$ cat src/rtl/instr_queue_if.sv
// Fetch/decode handshake bundle for the instruction queue.
interface instr_queue_if #(
    parameter int unsigned DEPTH = 8
);
    localparam int unsigned CNT_W = $clog2(DEPTH) + 1;

    logic [127:0]     fetch_instr_pc;
    logic             write_fifo;
    logic             jump;
    logic             stop_fetch;
    logic             rd_valid;
    logic             rd_ready;
    logic [127:0]     rd_bundle;
    logic [CNT_W-1:0] count;
    logic             overflow_err;

    // Front-end side: fetch, branch unit and decode
    modport master (
        output fetch_instr_pc, write_fifo, jump, rd_ready,
        input  stop_fetch, rd_valid, rd_bundle, count, overflow_err
    );

    // Queue side
    modport slave (
        input  fetch_instr_pc, write_fifo, jump, rd_ready,
        output stop_fetch, rd_valid, rd_bundle, count, overflow_err
    );
endinterface

$ cat src/rtl/instr_queue.sv
// Dual-issue instruction bundle queue between fetch and decode.
// DEPTH must be a power of two >= 4; AFULL_SLACK in 1..DEPTH-1.
// Bundle layout: [31:0] pc0, [63:32] instr0, [95:64] pc1, [127:96] instr1.
module instr_queue #(
    parameter int unsigned DEPTH       = 8,
    parameter int unsigned AFULL_SLACK = 2
) (
    input  logic            clk,
    input  logic            rst,
    instr_queue_if.slave    q
);
    localparam int unsigned PTR_W    = $clog2(DEPTH);
    localparam int unsigned CNT_W    = PTR_W + 1;
    localparam int unsigned STOP_LVL = DEPTH - AFULL_SLACK;

    logic [127:0]     mem [DEPTH];
    logic [PTR_W-1:0] wr_ptr;
    logic [PTR_W-1:0] rd_ptr;
    logic [CNT_W-1:0] count_q;
    logic             stop_q;
    logic             ovf_q;

    logic             full_c;
    logic             pop_c;
    logic             push_c;
    logic             drop_c;
    logic             store_c;
    logic [CNT_W-1:0] count_next_c;
    logic             stop_next_c;

    // Handshake decode and next occupancy; a pop frees the slot a full-queue push reuses
    always_comb begin
        full_c       = (count_q == CNT_W'(DEPTH));
        pop_c        = (count_q != '0) && q.rd_ready;
        push_c       = q.write_fifo && (!full_c || pop_c);
        drop_c       = q.write_fifo && full_c && !pop_c;
        store_c      = push_c && !q.jump && !rst;
        count_next_c = count_q + CNT_W'(push_c) - CNT_W'(pop_c);
        stop_next_c  = (count_next_c >= CNT_W'(STOP_LVL));
    end

    // Pointers, occupancy and back-pressure; flush beats push/pop
    always_ff @(posedge clk) begin
        if (rst) begin
            wr_ptr  <= '0;
            rd_ptr  <= '0;
            count_q <= '0;
            stop_q  <= 1'b0;
        end else if (q.jump) begin
            wr_ptr  <= '0;
            rd_ptr  <= '0;
            count_q <= '0;
            stop_q  <= 1'b0;
        end else begin
            if (push_c) begin
                wr_ptr <= wr_ptr + PTR_W'(1);
            end
            if (pop_c) begin
                rd_ptr <= rd_ptr + PTR_W'(1);
            end
            count_q <= count_next_c;
            stop_q  <= stop_next_c;
        end
    end

    // Sticky drop flag; a flush-time push is discarded silently
    always_ff @(posedge clk) begin
        if (rst) begin
            ovf_q <= 1'b0;
        end else if (drop_c && !q.jump) begin
            ovf_q <= 1'b1;
        end
    end

    // Bundle storage; contents are don't-care after reset so no reset here
    always_ff @(posedge clk) begin
        if (store_c) begin
            mem[wr_ptr] <= q.fetch_instr_pc;
        end
    end

    assign q.rd_valid     = (count_q != '0);
    assign q.rd_bundle    = mem[rd_ptr];
    assign q.count        = count_q;
    assign q.stop_fetch   = stop_q;
    assign q.overflow_err = ovf_q;

endmodule

$ cat src/flat_wrapper.sv
// flat-port wrapper written by rule: the top's interface ports become plain ports
module instr_queue_flat 
#(
    parameter int unsigned DEPTH       = 8,
    parameter int unsigned AFULL_SLACK = 2
)
  (clk, rst, q_fetch_instr_pc, q_write_fifo, q_jump, q_rd_ready, q_stop_fetch, q_rd_valid, q_rd_bundle, q_count, q_overflow_err);
  instr_queue_if #(.DEPTH(DEPTH)) q_i ();
  input  logic clk;
  input  logic rst;
  input wire logic [$bits(q_i.fetch_instr_pc)-1:0] q_fetch_instr_pc;
  input wire logic [$bits(q_i.write_fifo)-1:0] q_write_fifo;
  input wire logic [$bits(q_i.jump)-1:0] q_jump;
  input wire logic [$bits(q_i.rd_ready)-1:0] q_rd_ready;
  output wire logic [$bits(q_i.stop_fetch)-1:0] q_stop_fetch;
  output wire logic [$bits(q_i.rd_valid)-1:0] q_rd_valid;
  output wire logic [$bits(q_i.rd_bundle)-1:0] q_rd_bundle;
  output wire logic [$bits(q_i.count)-1:0] q_count;
  output wire logic [$bits(q_i.overflow_err)-1:0] q_overflow_err;
  assign q_i.fetch_instr_pc = q_fetch_instr_pc;
  assign q_i.write_fifo = q_write_fifo;
  assign q_i.jump = q_jump;
  assign q_i.rd_ready = q_rd_ready;
  assign q_stop_fetch = q_i.stop_fetch;
  assign q_rd_valid = q_i.rd_valid;
  assign q_rd_bundle = q_i.rd_bundle;
  assign q_count = q_i.count;
  assign q_overflow_err = q_i.overflow_err;
  instr_queue #(.DEPTH(DEPTH), .AFULL_SLACK(AFULL_SLACK)) u_core (.clk(clk), .rst(rst), .q(q_i));
endmodule
$ cat config.mk
export PLATFORM = asap7
export DESIGN_NAME = instr_queue_flat
export DESIGN_NICKNAME = d
export VERILOG_FILES = /design/src/rtl/instr_queue_if.sv /design/src/rtl/instr_queue.sv /design/src/flat_wrapper.sv
export SDC_FILE = /design/constraint.sdc
export NUM_CORES = 1
export LEC_CHECK = 0
export BUFFER_PORTS_ARGS = -buffer_cell BUFx2_ASAP7_75t_R
export CAP_MARGIN = 20
export CORE_MARGIN = 1
export CORE_UTILIZATION = 30
export CORNER = BC
export DETAILED_ROUTE_END_ITERATION = 12
export PLACE_DENSITY_LB_ADDON = 0.12
export SLEW_MARGIN = 20
export SYNTH_ARGS = -nofsm -noshare
export SYNTH_HDL_FRONTEND = slang
export SYNTH_SLANG_ARGS = --single-unit
$ cat constraint.sdc
# times in ps, capacitances in fF
create_clock -name clk -period 240 [get_ports clk]
set_input_delay 12 -clock clk [delete_from_list [all_inputs] [get_ports clk]]
set_output_delay 12 -clock clk [all_outputs]
set_load 5 [all_outputs]
==> Yosys cells after proc, flatten, opt, wreduce, memory -nomap -nowiden <==
Memories as Yosys holds them, arrays and structs flattened. A register that Yosys moved wholly into a read port is not among the register bits.
Cells that the tools add are included.
Widths: inputs -> output; s select.
{ "op_classes": {"n_reduce_logical": 14, "mux": 4, "add_sub_neg": 4, "n_eq_ne": 1, "order_cmp": 1} }
{ "ops": {"columns": ["operator", "n"], "rows": [
  ["$logic_and 1x1->1", 7],
  ["$add 3x1->3 const B", 2],
  ["$mux 3", 2],
  ["$add 4x1->4", 1],
  ["$eq 4x4->1 const B", 1],
  ["$ge 4x3->1 const B", 1],
  ["$logic_not 1->1", 4],
  ["$reduce_bool 4->1", 1],
  ["$sub 4x1->4", 1],
  ["$mux 1", 2],
  ["$reduce_or 2->1", 1],
  ["$logic_or 1x1->1", 1]
]} }
{ "word_totals": {"elab_cells": 30, "mem_bits_rw": 1024, "inputBits": 133, "output_inout_bits": 135, "mem_count": 1, "regBits": 12} }
{ "mem_list": {"columns": ["name", "words", "width", "rd", "rd_ports_with_merged_regs", "write_ports", "line_no", "text"], "rows": [
  ["u_core.mem", 8, 128, 1, 1, 1, "instr_queue.sv:16", "logic [127:0] mem [DEPTH];"]
]} }

==> Longest topological paths before layout <==
Gate-level depths: netlist of run 1.
{ "logic_depth": {"depth_word": 8, "ltp_mapped": 9, "mapped_depth_nobuf": 8} }

==> Worst setup path after synthesis of run 1 <==
OpenSTA, ideal clock, no wires.
{ "synth_path": {"path_type": "register to register", "start": "register u_core.count_q[2], in the netlist u_core.q.count[2]", "end": "register u_core.stop_q, in the netlist u_core.q.stop_fetch", "path_slack_ps": 12.4, "required_ps": 229.1, "arrival_ps": 216.7, "setup_ps": 10.9, "stages_incl_launch_ff": 10, "period_less_slack_ps": 227.6, "cell_sequence": "DFFHQNx1 BUFx6f AND4x1 INVx1 AND3x1 FAx1 XNOR2x2 XNOR2x2 NAND2x1 NAND3x1"} }
{ "synth_between": {"elab_chain_cells": 7} }
{ "synth_lines": {"columns": ["item", "line_no", "text"], "rows": [
  ["start, declared", "instr_queue.sv:19", "logic [CNT_W-1:0] count_q;"],
  ["start signal, assigned", "instr_queue.sv:61", "count_q <= count_next_c;"],
  ["$reduce_bool 4->1 (*)", null, null],
  ["net q_rd_valid", "flat_wrapper.sv:16", "output wire logic [$bits(q_i.rd_valid)-1:0] q_rd_valid;"],
  ["$logic_and 1x1->1 (*)", "instr_queue.sv:34", "pop_c = (count_q != '0) && q.rd_ready;"],
  ["$logic_or 1x1->1", "instr_queue.sv:35", "push_c = q.write_fifo && (!full_c || pop_c);"],
  ["$logic_and 1x1->1", "instr_queue.sv:35", null],
  ["$add 4x1->4", "instr_queue.sv:38", "count_next_c = count_q + CNT_W'(push_c) - CNT_W'(pop_c);"],
  ["$sub 4x1->4 (*)", "instr_queue.sv:38", null],
  ["$ge 4x3->1 (*)", "instr_queue.sv:39", "stop_next_c = (count_next_c >= CNT_W'(STOP_LVL));"],
  ["end signal, assigned", "instr_queue.sv:62", "stop_q <= stop_next_c;"],
  ["end, declared", "instr_queue.sv:20", "logic stop_q;"]
]} }
Mark *: on every way through the listed nets, which the timed path passes. The rest lies on a longest branch.
A chain may end at the register's enable or synchronous reset.

==> results of run 1 <==
[sequential cells by signal, summed over array words and instances (netlist names), named ones only]
name and count:
u_core.wr_ptr 3, u_core.q.count 4, u_core.mem 1024, u_core.rd_ptr 3, u_core.q.stop_fetch 1, u_core.q.overflow_err 1
[final cells by class]
cell class	count	area (sq um)
tap	456	13.3
clock buffer	87	30.3
timing repair buffer	1469	143
fill	11800	1550
multi-input combinational	3524	350
clock inverter	19	1.66
inverter	655	28.8
sequential	1039	303
[stage by stage]
stage               std cells  total power, mW
floorplan                5763             10.7
global placement         6287             11.5
detailed placement       6287             11.5
CTS                      7191             18.1
global route             7249             18.6
finish                   7249             18.2
[repair_timing]
item | 4_1_cts | 5_1_grt
setup buffers | 10 | 29
hold buffers | 784 | 0
pin swaps | 28 | 65
cloned | 4 | 31
hold endpoints to repair | 1038 | 0
setup endpoints to repair | 128 | 137
gates resized for setup | 182 | 251
[layout by cell type, fill, tap and decap left out, drive strengths merged]
master     n
OAI21      2
AO32       1
OA211    386
AND3       9
AND4       2
OR2        5
INV      674
OA21     387
AO21    1027
NOR2     136
BUF     1556
DFFHQN  1039
AOI21    768
AND2      12
OR4        2
NAND2    391
NAND3      2
FA         1
OR3      387
AOI211     1
XOR2       3
XNOR2      2
[power by group]
group	internal (mW)	switching, mW	total [mW]
Combinational	2.19	1.76	3.95
Clock	3.81	2.56	6.37
Sequential	7.41	0.427	7.84
[logic make-up after synthesis]
group | count (synthesis) | share of synthesized area (%)
xor gates and xnor gates | 5 | 0.110
buffers and inverters | 1200 | 10.9
and+or+nand+nor | 946 | 11.4
AOI/OAI and AO/OA | 2572 | 36.2
adders and majority gates | 1 | 0.0279
DFF | 1039 | 41.4
[final timing paths]
path                         start            endpoint  slack [ps]  cells after the start
max reg2reg      u_core.q.count[1]   u_core.mem[3][61]           4                      5
min          q_fetch_instr_pc[111]  u_core.mem[2][111]          14                      7
max                       register     q_rd_bundle[40]         -78                      6
min reg2reg      u_core.mem[7][84]   u_core.mem[7][84]          46                      2
[synth_stat cells (2+ instances only)]
cell type / count / share of area (%)
OR2x2: 5 / 0.060
BUFx4f: 39 / 0.62
NAND2x1: 391 / 4.7
OAI21x1: 2 / 0.032
BUFx12f: 6 / 0.22
AND2x2: 6 / 0.072
AND3x1: 9 / 0.11
AOI21x1: 768 / 12
BUFx3: 79 / 0.95
NOR2x1: 136 / 1.6
DFFHQNx1: 1039 / 41
AND2x4: 6 / 0.12
INVx1: 655 / 3.9
AO21x1: 1027 / 12
NAND3x1: 2 / 0.044
OR3x1: 387 / 4.6
AND4x1: 2 / 0.028
OA21x2: 387 / 5.4
OR4x1: 2 / 0.028
XNOR2x2: 2 / 0.044
XOR2x2: 3 / 0.066
BUFx2: 324 / 3.2
OA211x2: 386 / 6.2
BUFx6f: 97 / 1.9
[critical path, stage by stage, from the launching register on]
cell and delay (ps):
DFFHQNx3 62, BUFx12f 21, BUFx24 25, OA211x2 38, OR3x1 20, OA21x2 14
BUFx6f 14
[per-layer routing]
layer / GRT usage (%) / routed length (um) / up-vias
M2: 25.5 / 10400 / 33800
M3: 20.6 / 11300 / 2487
M4: 1.39 / 1390 / 295
M1: - / - / 21500
M7: 0 / 0 / -
M5: 1.27 / 400 / 0
M6: 0 / 0 / 0
==> key figures, run 1 <==
Synthesis
  – Cells after Synth: roughly 5800
  – Post-synthesis sequential area ratio: between 40% and 50%
  – Synthesized area per cell: about 0.13 sq um
  – Asr flop ratio synth: 0%
  – Synth Register Bits: 1039
  – Post-synth top flop: DFFHQNx1
  – Synthesized cell area: 731 sq um
  – Library cells used by synthesis: 27
  – Synth Net Count: 5897
  – Synth warn: 1

Floorplanning
  – Die W: about 51 um
  – Die area: 2640 sq um
  – Die height: 51.4 um
  – # IOs: 268
  – Initial Util: a little under a third
  – Rows: around 180
  – Placeable Area: 2420 sq um

CTS
  – Clock slew at reported path FFs: 17 ps
  – Clock root buffer: BUFx16f
  – H-Tree Level Count: 2
  – # clock sinks: 1039
  – CTS tree: done
  – TritonCTS Buffers: between 50 and 60
  – Max clock buf depth: 3
  – Worst-skew pair later-pin latency: 83 ps

Timing
  – Final setup TNS: -9016 ps
  – Relative slew slack: 60.9%
  – Worst-Margin Slew: between 100 and 150 ps
  – Fin crit share: 132%
  – F_max: 3150 MHz
  – RSZ-0062 raised after global routing: yes
  – Final setup skew: 13.2 ps
  – Final worst slack: -77.7 ps
  – Final hold viol count: 0
  – Final Max Slew Viols: 0
  – Min Tclk post-route: 318 ps
  – Final Setup Violations: 128
  – Hold WS: 14.2 ps

Worst setup path
  – Startpoint Class: register
  – Worst-path fanout max: 53
  – CP Class: register to output port
  – Req. time, crit path: between 200 and 250 ps
  – Critical Path AT: ~310 ps
  – Critical path capture point type: output port

Place
  – Post-DP Area: roughly 760 sq um
  – DP HPWL: ~14000 um
  – RD Place Congestion: 0.543
  – Port-buffer cells: 267
  – Pre-CTS WS: between 2 and 2.5 ps

Routing
  – Vias: 58100
  – Drt pass-1 iters: 5
  – Drc violations: 0
  – Post-DRT Antenna Nets: 0
  – Drt total wl: 23600 um
  – Via-to-Cell Ratio: 8.01
  – Drt wl/cell: roughly 3.2 um
  – Iter 0 DRT Violations: 1135

Worst hold path
  – HP Class: primary input to register

GRT
  – First-pass GRT wire length: 32700 um
  – Pin count of the biggest net entering global routing: 79
  – Total grt overflow: 0
  – Vias in the first global route: approximately 50000
  – Total track usage: 10.1%

Final layout
  – Layout Utilization: 35.9%
  – Post-synthesis to final-layout area growth: 18.9%
  – Nets: 6881
  – Final non-filler cell area: 870 sq um
  – # diodes: 0
  – Share of layout cells above drive strength 1: between 30% and 40%

Status
  – Status: finished with violations
  – Failing checks: setup timing

Power
  – Peak supply drop: roughly 0.011 V
  – Power Density: roughly 21000 nW/um^2
  – Leakage: 641 nW

Job
  – Max Cap Violations: 0
No activity file was read; power rests on OpenSTA's default activity.
==> inputs of run 2 (changes only) <==
--- a/config.mk
+++ b/config.mk
@@ -7,7 +7,7 @@
 export LEC_CHECK = 0
 export BUFFER_PORTS_ARGS = -buffer_cell BUFx2_ASAP7_75t_R
 export CAP_MARGIN = 20
-export CORE_MARGIN = 1
+export CORE_MARGIN = 1.5
 export CORE_UTILIZATION = 30
 export CORNER = BC
 export DETAILED_ROUTE_END_ITERATION = 12
==> run 2 against run 1 <==
Net effect: the flow still finishes with violations (setup timing); critical endpoint is now q_rd_bundle[66]; global-route usage decreased by 0.24 points; sequential share of layout area about the same; final area increased by 0.14%; first-iteration DRC count decreased by 2.9%; clock power increased by 3.9%; worst setup slack got worse by 17 ps; clock skew decreased by 1.5 ps; die area increased by 3.9%; non-clock buffer count increased by 38; combinational power decreased by 2%; core utilization about the same.
==> key figures, run 2 (same netlist as run 1, synthesis figures left out) <==
Floorplanning
  – Placeable Area: between 2000 and 2500 sq um
  – Die area: 2740 sq um
  – Die W: 52.4 um
  – Rows: 182
  – # IOs: 268
  – Die height: ~52 um
  – Initial Util: 30.1%

Routing
  – Drt pass-1 iters: 5
  – Drt wl/cell: 3.22 um
  – Vias: 57600
  – Via-to-Cell Ratio: 7.90
  – Drt total wl: 23500 um
  – Drc violations: 0
  – Post-DRT Antenna Nets: 0
  – Iter 0 DRT Violations: 1102

Worst setup path
  – Slowest cell on crit path: DFFHQNx3
  – WP depth: 7
  – Critical Path AT: 322 ps
  – CP Class: register to output port
  – Max incr delay on CP: between 50 and 60 ps
  – Top cell family by delay on the critical path: compound AO/OA/AOI/OAI gates
  – R2r endpoint: u_core.mem[0][42]
  – Worst setup path end: q_rd_bundle[66]
  – Critical path capture point type: output port
  – Reg2Reg Launch Point: u_core.q.count[2]
  – Worst reg2reg setup slack: 5 ps
  – Worst path cell trace: BUFx6f, INVx8, BUFx12f, OA211x2, AO21x1, OA21x2, BUFx2
  – Req. time, crit path: ~230 ps
  – CP bufs+invs: 4
  – Reg2Reg Depth: 6
  – Worst-path fanout max: 32
  – Startpoint Class: register

Place
  – Post-DP Area: between 700 and 800 sq um
  – Pre-CTS WS: 1.68 ps
  – Placed insts: between 6000 and 7000
  – RD Place Congestion: approximately 0.55
  – Port-buffer cells: 267
  – DP HPWL: 14600 um

Timing
  – Final Setup Violations: ~130
  – Worst-Margin Slew: 123 ps
  – Final setup TNS: -9143 ps
  – Final hold viol count: 0
  – RSZ-0062 raised after global routing: yes
  – Fin crit share: 139%
  – Final Max Slew Viols: 0
  – Hold WS: 15.2 ps
  – Final setup skew: 11.7 ps
  – Min Tclk post-route: about 330 ps
  – Final worst slack: -94.5 ps
  – F_max: 2990 MHz
  – Relative slew slack: around three fifths

Status
  – Failing checks: setup timing
  – Status: finished with violations

Final layout
  – Biggest register: u_core.mem
  – Layout Utilization: 35.9%
  – Share of layout cells above drive strength 1: a little over a third
  – Fillcell total: roughly 12000
  – # diodes: 0
  – Post-synthesis to final-layout area growth: 19.1%
  – Most common cell after layout, fill and taps aside: DFFHQNx1
  – Most frequent cells in the layout: 1034 x DFFHQNx1, 1026 x AO21x1, 1026 x BUFx2, 768 x AOI21x1, 652 x INVx1
  – Max FFs per register: just over 1000
  – Final std cells w/o fill: around 7300
  – Final non-filler cell area: roughly 870 sq um
  – Nets: 6921

GRT
  – Pin count of the biggest net entering global routing: 45
  – Vias in the first global route: 50700
  – M2 GRT Util: between 20% and 30%
  – First-pass GRT wire length: 33000 um
  – M3 usage: 20.3%
  – Total grt overflow: 0
  – Routing usage on M4: 1.43%
  – Most used routing layer: M2
  – Total track usage: 9.84%

CTS
  – TritonCTS Buffers: 59
  – Max clock buf depth: 3
  – Clock root buffer: BUFx16f
  – # clock sinks: 1039
  – H-Tree Level Count: 2
  – Worst-skew pair later-pin latency: 82 ps
  – Clock slew at reported path FFs: 17 ps
  – CTS tree: done

Power
  – Power consumption: 18.3 mW
  – Leakage: between 600 and 700 nW
  – Power Density: 21000 nW/um^2
  – Peak supply drop: around 0.0095 V

Job
  – Max Cap Violations: 0

Worst hold path
  – HP Class: primary input to register
[run 2: cell count changes in the layout (fill, tap and decap cells not counted), moves of 3 or more]
cell     delta
BUFx16f     -5
BUFx4f      -6
BUFx6f      -9
INVx3       -5
NAND2x2     -3
INVx5       -5
BUFx2      +71
NAND2x1     +3
BUFx12f     -4
BUFx12      +3
[run 2: per-layer routing]
metal	share of wire (%)	wire length (um)
M2	44	10300
M3	48	11400
M4	6.0	1410
M5	1.7	407
M6	0	0
M7	0	0
[run 2: final cells by class]
cell class / instances / area, sq um / area share [%]
clock buffer: 99 / 32.5 / 3.74
clock inverter: 11 / 1.46 / 0.167
sequential: 1039 / 303 / 34.8
inverter: 655 / 28.9 / 3.32
timing repair inverter: 1 / 0.117 / 0.0134
tap: 456 / 13.3 / 1.53
multi-input combinational: 3524 / 350 / 40.1
timing repair buffer: 1507 / 142 / 16.3
[run 2: how the worst min path moves through the flow]
stage / from / cells past startpoint / slack (ps) / to
after floorplan: q_fetch_instr_pc[0] / 1 / 16 / u_core.mem[1][0]
after global placement: rst / 3 / 33 / u_core.q.overflow_err
after detailed placement: rst / 3 / 34 / u_core.q.overflow_err
after CTS: q_fetch_instr_pc[104] / 8 / 0.2 / u_core.mem[0][104]
after global routing: q_fetch_instr_pc[88] / 7 / 8 / u_core.mem[2][88]
final: q_fetch_instr_pc[122] / 7 / 15 / u_core.mem[3][122]
[run 2: where the power goes]
part           total [mW]  switching [mW]  internal [mW]
clock                6.62            2.57           4.05
sequential           7.84           0.424           7.42
combinational        3.86            1.75           2.11
[run 2: tightest hold or removal path, cell delays in order]
cell and delay [ps]:
BUFx2 11, BUFx2 13, BUFx2 13, BUFx2 12
BUFx2 12, BUFx2 17, AO21x1 17
[run 2: repair_timing]
action	in CTS	in global routing
pin swaps	13	65
hold endpoints to repair	1038	0
endpoints found under the setup margin	129	254
setup buffers	12	24
resized for setup	217	137
hold buffers	821	0
cloned	11	18
